### src/rtl/bus_fabric_pkg.sv
// Shared types and constants for the bus_fabric address decoder and router.
package bus_fabric_pkg;

    typedef enum logic [1:0] {
        StIdle,
        StXfer,
        StErr
    } state_t;

    localparam logic [31:0] DefErrData = 32'hDEADBEEF;

    localparam logic [2:0] SizeByte = 3'd0;
    localparam logic [2:0] SizeHalf = 3'd1;
    localparam logic [2:0] SizeWord = 3'd2;

endpackage

### src/rtl/bus_window_dec.sv
// Combinational window decoder: reports whether an address falls in any enabled window
// and the lowest matching window index.
module bus_window_dec
    import bus_fabric_pkg::*;
#(
    parameter int unsigned NSLV = 2,
    parameter int unsigned AW   = 32,
    parameter int unsigned SW   = 1
) (
    input  logic [AW-1:0]      addr,
    input  logic [NSLV*AW-1:0] base,
    input  logic [NSLV*AW-1:0] span,
    output logic               hit,
    output logic [SW-1:0]      idx
);

    // Walk downwards so the lowest matching window is the one left standing.
    // The offset is only formed once addr >= base, so it never wraps.
    always_comb begin
        hit = 1'b0;
        idx = '0;
        for (int i = NSLV - 1; i >= 0; i--) begin
            if ((addr >= base[i*AW +: AW]) &&
                ((addr - base[i*AW +: AW]) < span[i*AW +: AW])) begin
                hit = 1'b1;
                idx = SW'(i);
            end
        end
    end

endmodule

### src/rtl/bus_fabric.sv
// Routes one master memory port to NSLV slave windows with a registered select,
// wait-state timeout, error response for unmapped/timed-out accesses and an error counter.
module bus_fabric
    import bus_fabric_pkg::*;
#(
    parameter int unsigned        NSLV     = 2,
    parameter int unsigned        AW       = 32,
    parameter int unsigned        DW       = 32,
    parameter logic [NSLV*AW-1:0] BASE     = {32'h2000, 32'h1000},
    parameter logic [NSLV*AW-1:0] SPAN     = {32'h100, 32'h1000},
    parameter int unsigned        TIMEOUT  = 255,
    parameter logic [DW-1:0]      ERR_DATA = DW'(DefErrData)
) (
    input  logic               clk,
    input  logic               rst,
    input  logic [AW-1:0]      m_addr,
    input  logic [2:0]         m_size,
    input  logic               m_valid,
    input  logic               m_write,
    input  logic [DW-1:0]      m_wdata,
    output logic [DW-1:0]      m_rdata,
    output logic               m_ready,
    output logic               m_err,
    output logic [AW-1:0]      s_addr,
    output logic [2:0]         s_size,
    output logic               s_write,
    output logic [DW-1:0]      s_wdata,
    output logic [NSLV-1:0]    s_valid,
    input  logic [NSLV*DW-1:0] s_rdata,
    input  logic [NSLV-1:0]    s_ready,
    output logic [15:0]        err_count
);

    localparam int unsigned SW = (NSLV > 1) ? $clog2(NSLV) : 1;
    localparam int unsigned TW = (TIMEOUT > 0) ? $clog2(TIMEOUT + 1) : 1;

    if ((NSLV < 1) || (NSLV > 8)) begin : g_nslv_check
        $error("bus_fabric: NSLV must be in 1..8");
    end

    state_t        state_q, state_d;
    logic [SW-1:0] sel_q, sel_d;
    logic [TW-1:0] tcnt_q, tcnt_d;
    logic [15:0]   err_cnt_q, err_cnt_d;

    logic          dec_hit;
    logic [SW-1:0] dec_idx;

    logic [AW-1:0]   sel_base;
    logic [DW-1:0]   sel_rdata;
    logic            sel_ready;
    logic [NSLV-1:0] sel_onehot;

    bus_window_dec #(
        .NSLV(NSLV),
        .AW  (AW),
        .SW  (SW)
    ) u_dec (
        .addr(m_addr),
        .base(BASE),
        .span(SPAN),
        .hit (dec_hit),
        .idx (dec_idx)
    );

    always_comb begin
        sel_base   = '0;
        sel_rdata  = '0;
        sel_ready  = 1'b0;
        sel_onehot = '0;
        for (int unsigned i = 0; i < NSLV; i++) begin
            if (sel_q == SW'(i)) begin
                sel_base      = BASE[i*AW +: AW];
                sel_rdata     = s_rdata[i*DW +: DW];
                sel_ready     = s_ready[i];
                sel_onehot[i] = 1'b1;
            end
        end
    end

    assign s_addr    = m_addr - sel_base;
    assign s_size    = m_size;
    assign s_write   = m_write;
    assign s_wdata   = m_wdata;
    assign err_count = err_cnt_q;

    always_comb begin
        state_d   = state_q;
        sel_d     = sel_q;
        tcnt_d    = tcnt_q;
        err_cnt_d = err_cnt_q;
        s_valid   = '0;
        m_ready   = 1'b0;
        m_err     = 1'b0;
        m_rdata   = '0;
        unique case (state_q)
            StIdle: begin
                if (m_valid) begin
                    if (dec_hit) begin
                        sel_d   = dec_idx;
                        tcnt_d  = '0;
                        state_d = StXfer;
                    end else begin
                        state_d = StErr;
                    end
                end
            end
            StXfer: begin
                if (!m_valid) begin
                    // Master withdrew the request: silent abort, no response.
                    state_d = StIdle;
                end else begin
                    s_valid = sel_onehot;
                    if (sel_ready) begin
                        m_ready = 1'b1;
                        m_rdata = sel_rdata;
                        state_d = StIdle;
                    end else if ((TIMEOUT != 0) && (tcnt_q == TW'(TIMEOUT - 1))) begin
                        state_d = StErr;
                    end else begin
                        tcnt_d = tcnt_q + 1'b1;
                    end
                end
            end
            StErr: begin
                m_ready = 1'b1;
                m_err   = 1'b1;
                m_rdata = ERR_DATA;
                if (err_cnt_q != 16'hFFFF) begin
                    err_cnt_d = err_cnt_q + 16'd1;
                end
                state_d = StIdle;
            end
            default: state_d = StIdle;
        endcase
    end

    always_ff @(posedge clk) begin
        if (rst) begin
            state_q   <= StIdle;
            sel_q     <= '0;
            tcnt_q    <= '0;
            err_cnt_q <= '0;
        end else begin
            state_q   <= state_d;
            sel_q     <= sel_d;
            tcnt_q    <= tcnt_d;
            err_cnt_q <= err_cnt_d;
        end
    end

endmodule

### config.mk
export PLATFORM = ihp-sg13g2
export DESIGN_NAME = bus_fabric
export DESIGN_NICKNAME = d
export VERILOG_FILES = /design/src/rtl/bus_fabric_pkg.sv /design/src/rtl/bus_window_dec.sv /design/src/rtl/bus_fabric.sv
export SDC_FILE = /design/constraint.sdc
export NUM_CORES = 1
export LEC_CHECK = 0
export ABC_AREA = 0
export BUFFER_PORTS_ARGS = -buffer_cell sg13g2_buf_2
export CORE_MARGIN = 20
export CORE_UTILIZATION = 45
export DETAILED_ROUTE_END_ITERATION = 6
export GPL_TIMING_DRIVEN = 0
export PLACE_DENSITY = 0.95
export SLEW_MARGIN = 40
export SYNTH_ARGS = -nofsm -noshare
export SYNTH_HDL_FRONTEND = slang
export SYNTH_SLANG_ARGS = --single-unit
### constraint.sdc
create_clock -name clk -period 3.45 [get_ports clk]
set_input_delay 0.69 -clock clk [delete_from_list [all_inputs] [get_ports clk]]
set_output_delay 0.69 -clock clk [all_outputs]
set_load 0.005 [all_outputs]
==> impl_results.html, run 1 <==
<table>
<tr><th>Metric</th><th>Value</th></tr>
<tr><th colspan="2">Synth</th></tr>
<tr><td>Synthesized area</td><td>4730 µm²</td></tr>
<tr><td>Prevailing post-synth register cell</td><td>dfrbpq_1</td></tr>
<tr><td>Synth Register Bits</td><td>27</td></tr>
<tr><td>Gate Count Post-Synth</td><td>396</td></tr>
<tr><td>Unique cell type count in the Yosys netlist</td><td>31</td></tr>
<tr><td>Average instance area after synthesis</td><td>12.0 µm²</td></tr>
<tr><td>Proportion of synthesized chip area in sequential cells</td><td>27.9%</td></tr>
<tr><td>Yosys warns</td><td>1</td></tr>
<tr><th colspan="2">Global route</th></tr>
<tr><td>Wire length of the first global-routing pass</td><td>25200 µm</td></tr>
<tr><td>Overflow left after global routing</td><td>0</td></tr>
<tr><td>Pin count of the biggest net entering global routing</td><td>9</td></tr>
<tr><td>Vias in the first global route</td><td>3300</td></tr>
<tr><td>Antenna violations before repair</td><td>0</td></tr>
<tr><td>Overall track demand over capacity in global routing</td><td>11.3%</td></tr>
<tr><th colspan="2">Timing</th></tr>
<tr><td>Total count of max-transition violations in the final report</td><td>0</td></tr>
<tr><td>RSZ-0062 raised after global routing</td><td>no</td></tr>
<tr><td>Max-slew headroom</td><td>83.5%</td></tr>
<tr><td>Slew at the pin closest to its max-slew limit</td><td>413 ps</td></tr>
<tr><td># setup viols final</td><td>0</td></tr>
<tr><td>Pins over their fanout limit</td><td>0</td></tr>
<tr><td>Count of endpoints failing hold in the final timing report</td><td>0</td></tr>
<tr><td>Achievable Freq</td><td>390 MHz</td></tr>
<tr><td>Crit path time final</td><td>2570 ps</td></tr>
<tr><td>Clock skew after layout</td><td>5.19 ps</td></tr>
<tr><td>Share of the clock period used by the worst path after layout</td><td>74.4%</td></tr>
<tr><td>TNS Setup</td><td>0 ps</td></tr>
<tr><th colspan="2">Pwr</th></tr>
<tr><td>Max VDD drop</td><td>1.01 mV</td></tr>
<tr><td>P_leak</td><td>231 nW</td></tr>
<tr><td>Cell area power density</td><td>99.9 nW/µm²</td></tr>
<tr><th colspan="2">Floorplan</th></tr>
<tr><td>Initial standard-cell utilization of the core</td><td>47.1%</td></tr>
<tr><td>Die height</td><td>143 µm</td></tr>
<tr><td>Row count</td><td>26</td></tr>
<tr><td>Placeable core area</td><td>10000 µm²</td></tr>
<tr><td>X dimension of the die</td><td>143 µm</td></tr>
<tr><td>Boundary Pins</td><td>257</td></tr>
<tr><td>Die ar.</td><td>20300 µm²</td></tr>
<tr><td>Tap cell count</td><td>0</td></tr>
<tr><th colspan="2">Critical path</th></tr>
<tr><td>Startpoint of the lowest-slack register-to-register path</td><td>err_count[7]</td></tr>
<tr><td>Crit path DAT</td><td>1880 ps</td></tr>
<tr><td>Critical path required time</td><td>2760 ps</td></tr>
<tr><td>Startpoint type of the worst setup path</td><td>input pin</td></tr>
<tr><td>Crit Path Category</td><td>in2out</td></tr>
<tr><td>Worst reg-to-reg setup slack</td><td>1680 ps</td></tr>
<tr><td>Critical path fanouts, max</td><td>5</td></tr>
<tr><td>Reg2reg end</td><td>err_count[13]</td></tr>
<tr><td>Crit path capture type</td><td>primary output</td></tr>
<tr><td>FF-to-FF path depth</td><td>7</td></tr>
<tr><th colspan="2">Layout</th></tr>
<tr><td>Fill count</td><td>529</td></tr>
<tr><td>Commonest cells after routing, fill and taps aside</td><td>buf_2, buf_1, a21oi_1</td></tr>
<tr><td>Antenna diode count</td><td>0</td></tr>
<tr><td>Final Net Count</td><td>795</td></tr>
<tr><td>Multi-input logic area</td><td>2820 µm²</td></tr>
<tr><td>Fraction of the core area covered by cells at the end of the flow</td><td>70.1%</td></tr>
<tr><td>Footprint of the flip-flops and latches</td><td>1320 µm²</td></tr>
<tr><td>Area Overhead vs Synth</td><td>48.8%</td></tr>
<tr><td>Share of cells above drive strength 1</td><td>35.0%</td></tr>
<tr><td>Most frequent standard cell in the layout excluding fill and tap cells</td><td>buf_2</td></tr>
<tr><th colspan="2">Outcome</th></tr>
<tr><td>Status</td><td>finished, final reports clean</td></tr>
<tr><th colspan="2">Drt</th></tr>
<tr><td>Mean number of vias per cell</td><td>5.55</td></tr>
<tr><td>Via total after detailed routing</td><td>3647</td></tr>
<tr><td>Mean routed wirelength per cell</td><td>27.6 µm</td></tr>
<tr><td>Remaining design rule violation count</td><td>0</td></tr>
<tr><td>Remaining antenna violation count</td><td>0</td></tr>
<tr><td>Drt first pass iters</td><td>4</td></tr>
<tr><td>Final WL</td><td>18100 µm</td></tr>
<tr><td>Iter 0 DRT Violations</td><td>237</td></tr>
<tr><th colspan="2">Worst hold path</th></tr>
<tr><td>Number of cells on the worst hold path</td><td>2</td></tr>
<tr><td>Class of the tightest hold or removal check</td><td>reg2reg</td></tr>
<tr><td>Hold Path Origin</td><td>tcnt_q[7]</td></tr>
<tr><td>Hold path endpoint</td><td>tcnt_q[7]</td></tr>
<tr><th colspan="2">Clocking</th></tr>
<tr><td>Maximum level of the CTS H-tree</td><td>2</td></tr>
<tr><td>Number of clock sinks</td><td>27</td></tr>
<tr><td>Post-CTS clock slew at the launch and capture registers of the worst setup and hold paths</td><td>40 ps</td></tr>
<tr><td>TritonCTS Buffers</td><td>5</td></tr>
<tr><td>Clk root buf</td><td>buf_4</td></tr>
<tr><td>Latest clock arrival within the worst-skew pair</td><td>190 ps</td></tr>
<tr><td>Setup fix buffers added after clock tree synthesis</td><td>0</td></tr>
<tr><td>Maximum clock insertion buffer count</td><td>2</td></tr>
<tr><td>Number of resized instances in the post-cts repair step</td><td>0</td></tr>
<tr><td>Clock tree from TritonCTS</td><td>done</td></tr>
<tr><td>CTS Hold Buffers Added</td><td>0</td></tr>
<tr><th colspan="2">Placed design</th></tr>
<tr><td>Gp weighted congestion</td><td>0.612</td></tr>
<tr><td>Number of input and output port buffers inserted</td><td>211</td></tr>
<tr><td>HPWL Detailed</td><td>16400 µm</td></tr>
<tr><th colspan="2">Job</th></tr>
<tr><td>Number of max-capacitance violations reported</td><td>0</td></tr>
</table>
## routing by layer
layer   wire, µm  track usage (%)  up-vias
Metal4      1090            0.536        0
Metal2      9150             30.3     1634
Metal1         -                -     1831
Metal5         0                0        -
Metal3      7890             16.1      182
## cell usage after synthesis, types with 2 or more instances
cell      number  share of area [%]
buf_1         65                 10
a21oi_1       51                9.8
o21ai_1       45                8.6
and2_1        35                6.7
dfrbpq_1      27                 28
nand2_1       22                3.4
nor2_1        21                3.2
nand3_1       15                2.9
nor3_1        15                2.9
inv_1         13                1.5
xnor2_1       12                3.7
nand2b_1      11                2.1
nand4_1       10                2.3
nor4_1         7                1.6
or3_2          7                2.1
xor2_1         6                1.8
and3_1         5                1.3
mux2_1         5                1.9
nor2b_1        5               0.96
or3_1          4                1.1
a21oi_2        3               0.92
buf_2          2               0.38
or4_1          2               0.61
## logic make-up after synthesis
group | Yosys count | synth area share, %
AO/OA/AOI/OAI | 102 | 20.1
XOR/XNOR | 18 | 5.52
buffers and inverters | 81 | 12.3
flip-flops | 27 | 27.9
multiplexers | 5 | 1.92
other | 1 | 0.153
AND/OR/NAND/NOR | 162 | 32.0
## area by class of cell
class	count	share of cell area (%)
tie	27	2.78
inverter	13	1.00
sequential	27	18.8
clock inverter	1	0.0773
buffer	68	7.29
timing repair buffer	229	29.0
multi-input combinational	287	40.0
clock buffer	5	1.03
## worst max-delay path, cell delays in order
cell,delay [ps]
buf_2,70
nor3_1,190
nand3_1,270
nor4_1,340
nand2b_1,130
xnor2_1,110
buf_2,80
## through the flow
stage	power [mW]	hold slack, ps	instance area [µm²]	cells	setup WS (ps)
floorplan	0.486	276	4920	422	1240
global placement	0.581	296	6840	633	953
detailed placement	0.588	303	6970	651	889
CTS	0.705	316	7050	657	889
global route	0.730	346	7050	657	729
finish	0.704	315	7050	657	885
## state kept, by name (all words and copies together) (netlist names)
| name | cells |
|---|---|
| tcnt_q | 8 |
| state_q | 2 |
| err_count | 16 |
| sel_q | 1 |
## report_power, final
group	switching, mW	total (mW)	internal, mW
Clock	0.0647	0.119	0.0545
Sequential	0.00202	0.427	0.425
Combinational	0.0725	0.157	0.0848
Total	0.139	0.704	0.564
## how the worst max path moves through the flow
stage	slack [ps]	depth (start not counted)	start	end
4_1_cts	890	7	m_addr[14]	s_addr[31]
2_1_floorplan	1240	5	m_addr[14]	s_addr[30]
5_1_grt	730	7	m_addr[14]	s_addr[31]
6_report	880	7	m_addr[14]	s_addr[30]
3_3_place_gp	950	7	m_addr[15]	s_addr[30]
3_5_place_dp	890	7	m_addr[14]	s_addr[31]
(Power assumes the default switching activity.)
==> inputs of run 2 (changes only) <==
- CORE_UTILIZATION: 45 -> 38
- PLACE_DENSITY: 0.95 -> 0.89
- clock period: 3.45 -> 2.2 ns (I/O delays scaled with it)
==> run 2 against run 1 <==
Effect of this change: via count decreased by 2.1%; clock power increased by 55%; sequential power increased by 57%; critical path depth increased by 1; global-route usage decreased by 1.4 points; setup slack got worse by 690 ps; critical path type is now reg2out; critical endpoint is now s_addr[31].
==> impl_results.html, run 2 (synthesized netlist as in run 1, its figures left out) <==
<table>
<tr><th>Metric</th><th>Value</th></tr>
<tr><th colspan="2">Drt</th></tr>
<tr><td>Remaining antenna violation count</td><td>0 (unchanged)</td></tr>
<tr><td>Mean routed wirelength per cell</td><td>27.1 µm (was 27.6 µm)</td></tr>
<tr><td>Iter 0 DRT Violations</td><td>235 (was 237)</td></tr>
<tr><td>Via total after detailed routing</td><td>3572 (was 3647)</td></tr>
<tr><td>Wire length on Metal4</td><td>655 µm (was 1090 µm)</td></tr>
<tr><td>Metal3 wire len</td><td>7990 µm (was 7890 µm)</td></tr>
<tr><td>Remaining design rule violation count</td><td>0 (unchanged)</td></tr>
<tr><td>Final WL</td><td>17800 µm (was 18100 µm)</td></tr>
<tr><td>Routed length on Metal2</td><td>9120 µm (was 9150 µm)</td></tr>
<tr><td>Mean number of vias per cell</td><td>5.44 (was 5.55)</td></tr>
<tr><td>Drt first pass iters</td><td>4 (unchanged)</td></tr>
<tr><th colspan="2">Critical path</th></tr>
<tr><td>Critical path fanouts, max</td><td>8 (was 5)</td></tr>
<tr><td>Cell Chain, Critical Path</td><td>buf_1, buf_1, nand2b_1, nand3_1, nor4_2, nand2_1, xnor2_1, buf_2 (was buf_2, nor3_1, nand3_1, nor4_1, nand2b_1, xnor2_1, buf_2)</td></tr>
<tr><td>Worst reg-to-reg setup slack</td><td>450 ps (was 1680 ps)</td></tr>
<tr><td>FF-to-FF path depth</td><td>9 (was 7)</td></tr>
<tr><td>Reg2reg end</td><td>err_count[13] (unchanged)</td></tr>
<tr><td>Startpoint type of the worst setup path</td><td>flip-flop (was input pin)</td></tr>
<tr><td>Crit Path Category</td><td>reg2out (was in2out)</td></tr>
<tr><td>Critical path required time</td><td>1760 ps (was 2760 ps)</td></tr>
<tr><td>Critical path's most frequent cell</td><td>buf_1 (was buf_2)</td></tr>
<tr><td>Crit path capture type</td><td>primary output (unchanged)</td></tr>
<tr><td>Setup crit start</td><td>sel_q (was m_addr[14])</td></tr>
<tr><td>Startpoint of the lowest-slack register-to-register path</td><td>state_q[0] (was err_count[7])</td></tr>
<tr><td>Max stage delay cell, worst path</td><td>nor4_2 (was nor4_1)</td></tr>
<tr><td>Crit path DAT</td><td>1570 ps (was 1880 ps)</td></tr>
<tr><td>Biggest cell delay along the critical path</td><td>260 ps (was 340 ps)</td></tr>
<tr><th colspan="2">Worst hold path</th></tr>
<tr><td>Hold Path Origin</td><td>tcnt_q[7] (unchanged)</td></tr>
<tr><td>Hold path endpoint</td><td>tcnt_q[7] (unchanged)</td></tr>
<tr><td>Number of cells on the worst hold path</td><td>2 (unchanged)</td></tr>
<tr><td>Class of the tightest hold or removal check</td><td>reg2reg (unchanged)</td></tr>
<tr><th colspan="2">Pwr</th></tr>
<tr><td>Cell area power density</td><td>156 nW/µm² (was 99.9 nW/µm²)</td></tr>
<tr><td>Max VDD drop</td><td>2.18 mV (was 1.01 mV)</td></tr>
<tr><td>P_leak</td><td>336 nW (was 231 nW)</td></tr>
<tr><td>Sum of internal, switching and leakage power</td><td>1.10 mW (was 704 µW)</td></tr>
<tr><th colspan="2">Floorplan</th></tr>
<tr><td>Boundary Pins</td><td>257 (unchanged)</td></tr>
<tr><td>Die height</td><td>152 µm (was 143 µm)</td></tr>
<tr><td>Placeable core area</td><td>11800 µm² (was 10000 µm²)</td></tr>
<tr><td>Die ar.</td><td>23000 µm² (was 20300 µm²)</td></tr>
<tr><td>X dimension of the die</td><td>152 µm (was 143 µm)</td></tr>
<tr><td>Initial standard-cell utilization of the core</td><td>40.2% (was 47.1%)</td></tr>
<tr><td>Row count</td><td>28 (was 26)</td></tr>
<tr><td>Tap cell count</td><td>0 (unchanged)</td></tr>
<tr><th colspan="2">Timing</th></tr>
<tr><td># setup viols final</td><td>0 (unchanged)</td></tr>
<tr><td>Slew at the pin closest to its max-slew limit</td><td>398 ps (was 413 ps)</td></tr>
<tr><td>Total count of max-transition violations in the final report</td><td>0 (unchanged)</td></tr>
<tr><td>Achievable Freq</td><td>498 MHz</td></tr>
<tr><td>Count of endpoints failing hold in the final timing report</td><td>0 (unchanged)</td></tr>
<tr><td>RSZ-0062 raised after global routing</td><td>no (unchanged)</td></tr>
<tr><td>Share of the clock period used by the worst path after layout</td><td>91.2%</td></tr>
<tr><td>Max-slew headroom</td><td>84.1% (was 83.5%)</td></tr>
<tr><td>Clock skew after layout</td><td>3.50 ps (was 5.19 ps)</td></tr>
<tr><td>Crit path time final</td><td>2010 ps</td></tr>
<tr><td>TNS Setup</td><td>0 ps (unchanged)</td></tr>
<tr><td>Pins over their fanout limit</td><td>0 (unchanged)</td></tr>
<tr><td>Post-route setup slack</td><td>193 ps (was 885 ps)</td></tr>
<tr><th colspan="2">Layout</th></tr>
<tr><td>Multi-input logic area</td><td>2830 µm² (was 2820 µm²)</td></tr>
<tr><td>Fill count</td><td>679 (was 529)</td></tr>
<tr><td>Fraction of the core area covered by cells at the end of the flow</td><td>59.9% (was 70.1%)</td></tr>
<tr><td>Area Overhead vs Synth</td><td>49.1% (was 48.8%)</td></tr>
<tr><td>Antenna diode count</td><td>0 (unchanged)</td></tr>
<tr><td>Final Net Count</td><td>795 (unchanged)</td></tr>
<tr><td>Number of flip-flops under the largest register name</td><td>16 (unchanged)</td></tr>
<tr><td>Share of cells above drive strength 1</td><td>35.2% (was 35.0%)</td></tr>
<tr><td>Most frequent standard cell in the layout excluding fill and tap cells</td><td>buf_2 (unchanged)</td></tr>
<tr><td>Footprint of the flip-flops and latches</td><td>1320 µm² (unchanged)</td></tr>
<tr><td>Commonest cells after routing, fill and taps aside</td><td>buf_2, buf_1, a21oi_1 (unchanged)</td></tr>
<tr><th colspan="2">Outcome</th></tr>
<tr><td>Status</td><td>finished, final reports clean (unchanged)</td></tr>
<tr><th colspan="2">Clocking</th></tr>
<tr><td>Number of clock sinks</td><td>27 (unchanged)</td></tr>
<tr><td>Maximum level of the CTS H-tree</td><td>2 (unchanged)</td></tr>
<tr><td>Post-CTS clock slew at the launch and capture registers of the worst setup and hold paths</td><td>50 ps (was 40 ps)</td></tr>
<tr><td>Latest clock arrival within the worst-skew pair</td><td>200 ps (was 190 ps)</td></tr>
<tr><td>Clock tree from TritonCTS</td><td>done (unchanged)</td></tr>
<tr><td>TritonCTS Buffers</td><td>5 (unchanged)</td></tr>
<tr><td>Clk root buf</td><td>buf_4 (unchanged)</td></tr>
<tr><td>Maximum clock insertion buffer count</td><td>2 (unchanged)</td></tr>
<tr><td>Setup fix buffers added after clock tree synthesis</td><td>0 (unchanged)</td></tr>
<tr><th colspan="2">Global route</th></tr>
<tr><td>Overflow left after global routing</td><td>0 (unchanged)</td></tr>
<tr><td>Antenna violations before repair</td><td>0 (unchanged)</td></tr>
<tr><td>Pin count of the biggest net entering global routing</td><td>9 (unchanged)</td></tr>
<tr><td>Vias in the first global route</td><td>3335 (was 3300)</td></tr>
<tr><td>Wire length of the first global-routing pass</td><td>25600 µm (was 25200 µm)</td></tr>
<tr><td>Overall track demand over capacity in global routing</td><td>9.84% (was 11.3%)</td></tr>
<tr><th colspan="2">Placed design</th></tr>
<tr><td>HPWL Detailed</td><td>15900 µm (was 16400 µm)</td></tr>
<tr><td>Gp weighted congestion</td><td>0.744 (was 0.612)</td></tr>
<tr><td>Setup slack after placement</td><td>121 ps (was 889 ps)</td></tr>
<tr><td>Number of input and output port buffers inserted</td><td>211 (unchanged)</td></tr>
<tr><th colspan="2">Job</th></tr>
<tr><td>Number of max-capacitance violations reported</td><td>0 (unchanged)</td></tr>
</table>
==> run 2: metal layers <==
layer / vias up / GRT usage, % / part of all wire (%)
Metal5: - / 0 / 0.10
Metal4: 6 / 0.533 / 3.7
Metal3: 122 / 15.2 / 45
Metal2: 1609 / 24.9 / 51
Metal1: 1835 / - / -
==> run 2: report_power, final <==
group / internal, mW / switching (mW)
registers: 0.667 / 0.00329
logic: 0.133 / 0.115
clock network: 0.0854 / 0.0995
total: 0.885 / 0.218
==> run 2: layout make-up <==
cell class	count	share of cell area [%]
tie	27	2.78
timing repair buffer	229	29.0
multi-input combinational	287	40.1
clock buffer	5	1.03
clock inverter	1	0.0771
sequential	27	18.7
buffer	68	7.28
inverter	13	1.00
==> run 2: worst max-delay path by stage <==
| stage | end | slack [ps] |
|---|---|---|
| 2_1_floorplan | s_addr[30] | 490 |
| 3_3_place_gp | s_addr[30] | 200 |
| 3_5_place_dp | s_addr[30] | 120 |
| 4_1_cts | s_addr[30] | 100 |
| 5_1_grt | s_addr[21] | 60 |
| 6_report | s_addr[31] | 190 |
==> run 2: worst max-delay path, delay by kind of cell, from the launching register on <==
family                    cells  cell delay [ps]
DFF                           1              190
buffers and inverters         3              340
xor gates and xnor gates      1              110
and+or+nand+nor               4              730
==> run 2: stage by stage <==
stage	hold slack (ps)	area [µm²]	instances
6_report	320	7060	657
4_1_cts	317	7050	657
2_1_floorplan	276	4920	422
3_3_place_gp	297	6840	633
5_1_grt	332	7060	657
3_5_place_dp	303	6970	651
==> run 2: timing repair <==
action / CTS / global route
resized for setup: 0 / 1
endpoints found under the setup margin: 0 / 2
hold buffers: 0 / 0
==> inputs of run 3 (changes only) <==
--- a/config.mk
+++ b/config.mk
@@ -12,4 +12,5 @@
 export DETAILED_ROUTE_END_ITERATION = 6
 export GPL_TIMING_DRIVEN = 0
+export HOLD_SLACK_MARGIN = 0.05
 export PLACE_DENSITY = 0.89
 export SLEW_MARGIN = 40
==> constraint.sdc (replaced) <==
create_clock -name clk -period 2.2 [get_ports clk]
set_input_delay 0 -clock clk [delete_from_list [all_inputs] [get_ports clk]]
set_output_delay 0 -clock clk [all_outputs]
set_load 0.005 [all_outputs]
==> run 3 against run 2 <==
Effect of this change: via count shrank 0.17%; combinational power barely moved; first-iteration DRC count is 6.8% lower; largest cell class unchanged; critical path type is now reg2reg; count of clock-buffer cells in the layout unchanged; flip-flop and latch count is the same; critical path depth rose by 1.
==> impl_results.html, run 3 (synthesized netlist as in run 1, its figures left out) <==
<table>
<tr><th>Metric</th><th>Value</th></tr>
<tr><th colspan="2">Critical path</th></tr>
<tr><td>Critical path fanouts, max</td><td>8 (unchanged)</td></tr>
<tr><td>Crit path capture type</td><td>flip-flop (was primary output)</td></tr>
<tr><td>Crit Path Category</td><td>reg2reg (was reg2out)</td></tr>
<tr><td>Crit path DAT</td><td>1820 ps (was 1570 ps)</td></tr>
<tr><td>Biggest cell delay along the critical path</td><td>270 ps (was 260 ps)</td></tr>
<tr><td>Max stage delay cell, worst path</td><td>o21ai_1 (was nor4_2)</td></tr>
<tr><td>Critical path's most frequent cell</td><td>buf_1 (unchanged)</td></tr>
<tr><td>Largest delay contributor family on the critical path</td><td>simple AND/OR/NAND/NOR gates (unchanged)</td></tr>
<tr><td>Critical path required time</td><td>2280 ps (was 1760 ps)</td></tr>
<tr><td>Startpoint type of the worst setup path</td><td>flip-flop (unchanged)</td></tr>
<tr><td>Cell Chain, Critical Path</td><td>nand2b_1, buf_2, buf_1, nor3_1, o21ai_1, buf_8, buf_1, or3_2, a21oi_2 (was buf_1, buf_1, nand2b_1, nand3_1, nor4_2, nand2_1, xnor2_1, buf_2)</td></tr>
<tr><td>Buffers &amp; Inverters on Critical Path</td><td>4 (was 3)</td></tr>
<tr><th colspan="2">Floorplan</th></tr>
<tr><td>Boundary Pins</td><td>257 (unchanged)</td></tr>
<tr><td>Row count</td><td>28 (unchanged)</td></tr>
<tr><td>Placeable core area</td><td>11800 µm² (unchanged)</td></tr>
<tr><td>Die height</td><td>152 µm (unchanged)</td></tr>
<tr><td>Die ar.</td><td>23000 µm² (unchanged)</td></tr>
<tr><td>Initial standard-cell utilization of the core</td><td>40.2% (unchanged)</td></tr>
<tr><td>X dimension of the die</td><td>152 µm (unchanged)</td></tr>
<tr><td>Tap cell count</td><td>0 (unchanged)</td></tr>
<tr><th colspan="2">Pwr</th></tr>
<tr><td>Power spent charging and discharging nets</td><td>217 µW (was 218 µW)</td></tr>
<tr><td>Proportion of total power due to net switching</td><td>19.7% (about the same)</td></tr>
<tr><td>P_leak</td><td>333 nW (was 336 nW)</td></tr>
<tr><td>Cell area power density</td><td>156 nW/µm² (about the same)</td></tr>
<tr><td>Fraction of power consumed by sequential logic</td><td>60.6% (was 60.7%)</td></tr>
<tr><td>Internal Power</td><td>887 µW (was 885 µW)</td></tr>
<tr><td>Max VDD drop</td><td>2.18 mV (about the same)</td></tr>
<tr><td>Logic gate share of total power</td><td>22.6% (was 22.5%)</td></tr>
<tr><td>Clock Power Share</td><td>16.8% (about the same)</td></tr>
<tr><td>Sum of internal, switching and leakage power</td><td>1.10 mW (about the same)</td></tr>
<tr><th colspan="2">Drt</th></tr>
<tr><td>Mean routed wirelength per cell</td><td>26.9 µm (was 27.1 µm)</td></tr>
<tr><td>Wire length on Metal4</td><td>694 µm (was 655 µm)</td></tr>
<tr><td>Mean number of vias per cell</td><td>5.40 (was 5.44)</td></tr>
<tr><td>Final WL</td><td>17800 µm (about the same)</td></tr>
<tr><td>Metal3 wire len</td><td>8020 µm (was 7990 µm)</td></tr>
<tr><td>Via total after detailed routing</td><td>3566 (was 3572)</td></tr>
<tr><td>Iter 0 DRT Violations</td><td>219 (was 235)</td></tr>
<tr><td>Remaining antenna violation count</td><td>0 (unchanged)</td></tr>
<tr><td>Remaining design rule violation count</td><td>0 (unchanged)</td></tr>
<tr><td>Drt first pass iters</td><td>4 (unchanged)</td></tr>
<tr><td>Routed length on Metal2</td><td>9030 µm (was 9120 µm)</td></tr>
<tr><th colspan="2">Global route</th></tr>
<tr><td>Layer carrying the most global-route usage</td><td>Metal2 (unchanged)</td></tr>
<tr><td>Wire length of the first global-routing pass</td><td>25700 µm (was 25600 µm)</td></tr>
<tr><td>Overall track demand over capacity in global routing</td><td>9.87% (was 9.84%)</td></tr>
<tr><td>GRT Metal2 Usage</td><td>24.8% (was 24.9%)</td></tr>
<tr><td>Overflow left after global routing</td><td>0 (unchanged)</td></tr>
<tr><td>Global routing Metal3 resource utilization</td><td>15.2% (about the same)</td></tr>
<tr><td>Pin count of the biggest net entering global routing</td><td>9 (unchanged)</td></tr>
<tr><td>Antenna violations before repair</td><td>0 (unchanged)</td></tr>
<tr><td>Vias in the first global route</td><td>3355 (was 3335)</td></tr>
<tr><td>Global-route Metal4 utilization</td><td>0.691% (was 0.533%)</td></tr>
<tr><th colspan="2">Clocking</th></tr>
<tr><td>Maximum clock insertion buffer count</td><td>2 (unchanged)</td></tr>
<tr><td>Clock tree from TritonCTS</td><td>done (unchanged)</td></tr>
<tr><td>Maximum level of the CTS H-tree</td><td>2 (unchanged)</td></tr>
<tr><td>Clk root buf</td><td>buf_4 (unchanged)</td></tr>
<tr><td>Number of clock sinks</td><td>27 (unchanged)</td></tr>
<tr><td>TritonCTS Buffers</td><td>5 (unchanged)</td></tr>
<tr><td>Post-CTS clock slew at the launch and capture registers of the worst setup and hold paths</td><td>50 ps (about the same)</td></tr>
<tr><td>Latest clock arrival within the worst-skew pair</td><td>200 ps (about the same)</td></tr>
<tr><th colspan="2">Timing</th></tr>
<tr><td>Crit path time final</td><td>1750 ps (was 2010 ps)</td></tr>
<tr><td>Count of endpoints failing hold in the final timing report</td><td>0 (unchanged)</td></tr>
<tr><td>Slew at the pin closest to its max-slew limit</td><td>394 ps (was 398 ps)</td></tr>
<tr><td>Max-slew headroom</td><td>84.3% (was 84.1%)</td></tr>
<tr><td>TNS Setup</td><td>0 ps (unchanged)</td></tr>
<tr><td>Total count of max-transition violations in the final report</td><td>0 (unchanged)</td></tr>
<tr><td>Achievable Freq</td><td>572 MHz (was 498 MHz)</td></tr>
<tr><td># setup viols final</td><td>0 (unchanged)</td></tr>
<tr><td>RSZ-0062 raised after global routing</td><td>no (unchanged)</td></tr>
<tr><td>Share of the clock period used by the worst path after layout</td><td>79.5% (was 91.2%)</td></tr>
<tr><td>Pins over their fanout limit</td><td>0 (unchanged)</td></tr>
<tr><td>Clock skew after layout</td><td>3.51 ps (was 3.50 ps)</td></tr>
<tr><th colspan="2">Job</th></tr>
<tr><td>Number of max-capacitance violations reported</td><td>0 (unchanged)</td></tr>
<tr><th colspan="2">Layout</th></tr>
<tr><td>Area Overhead vs Synth</td><td>49.9% (was 49.1%)</td></tr>
<tr><td>Share of cells above drive strength 1</td><td>34.8% (was 35.2%)</td></tr>
<tr><td>Final Net Count</td><td>798 (was 795)</td></tr>
<tr><td>Most frequent standard cell in the layout excluding fill and tap cells</td><td>buf_2 (unchanged)</td></tr>
<tr><td>Antenna diode count</td><td>0 (unchanged)</td></tr>
<tr><td>Commonest cells after routing, fill and taps aside</td><td>buf_2, buf_1, a21oi_1 (unchanged)</td></tr>
<tr><td>Number of flip-flops under the largest register name</td><td>16 (unchanged)</td></tr>
<tr><th colspan="2">Placed design</th></tr>
<tr><td>Number of input and output port buffers inserted</td><td>211 (unchanged)</td></tr>
<tr><td>Gp weighted congestion</td><td>0.744 (unchanged)</td></tr>
<tr><td>HPWL Detailed</td><td>15900 µm (unchanged)</td></tr>
<tr><th colspan="2">Worst hold path</th></tr>
<tr><td>Class of the tightest hold or removal check</td><td>in2reg (was reg2reg)</td></tr>
<tr><th colspan="2">Outcome</th></tr>
<tr><td>Status</td><td>finished, final reports clean (unchanged)</td></tr>
</table>
[run 3: cell count changes in the layout (fill, tap and decap cells not counted)]
| cell | change |
|---|---|
| dlygate4sd3_1 | +3 |
| nor4_2 | -1 |
| nor4_1 | +1 |
[run 3: layer usage]
layer	vias up	part of all wire (%)
Metal1	1841	-
Metal2	1603	51
Metal5	-	0.051
Metal4	4	3.9
Metal3	118	45
[run 3: layout make-up]
cell class / count / area [µm²]
sequential: 27 / 1320
multi-input combinational: 287 / 2820
inverter: 13 / 70.8
clock buffer: 5 / 72.6
buffer: 68 / 513
fill: 680 / 4690
clock inverter: 1 / 5.44
timing repair buffer: 232 / 2090
tie: 27 / 196
[run 3: what timing repair did]
action                                  CTS  global route
hold endpoints to repair                  2             0
hold buffers                              3             0
gates resized for setup                   0             0
setup buffers                             0             0
endpoints found under the setup margin    0             0
[run 3: path summary, 6_finish.rpt]
| path | startpoint | to | slack [ps] | depth (start not counted) |
|---|---|---|---|---|
| setup reg to reg | state_q[0] | err_count[13] | 450 | 9 |
| hold / removal | rst | err_count[5] | 110 | 3 |
| setup / recovery | state_q[0] | err_count[13] | 450 | 9 |
| hold reg to reg | tcnt_q[7] | tcnt_q[7] | 320 | 2 |
[run 3: per-stage QoR]
stage / hold WS [ps] / util [%] / setup slack (ps) / cell area, µm² / cells
6_report: 105 / 60.2 / 451 / 7090 / 660
5_1_grt: 122 / 60.2 / 349 / 7090 / 660
3_5_place_dp: 117 / 59.1 / 477 / 6970 / 651
2_1_floorplan: 52.1 / - / 918 / 4920 / 422
4_1_cts: 112 / 60.2 / 452 / 7090 / 660
3_3_place_gp: 117 / 58.0 / 689 / 6840 / 633
[run 3: tightest hold or removal path, delay by kind of cell]
kind            cells  cell delay [ps]
compound gates      1               60
simple gates        1               80
buf+inv             1              130
[run 3: power by group through the flow]
stage	logic [mW]	clock network (mW)	registers, mW
global route	0.269	0.208	0.669
global placement	0.234	0	0.679
detailed placement	0.244	0	0.679
CTS	0.247	0.194	0.669
floorplan	0.0842	0	0.678
finish	0.250	0.185	0.670
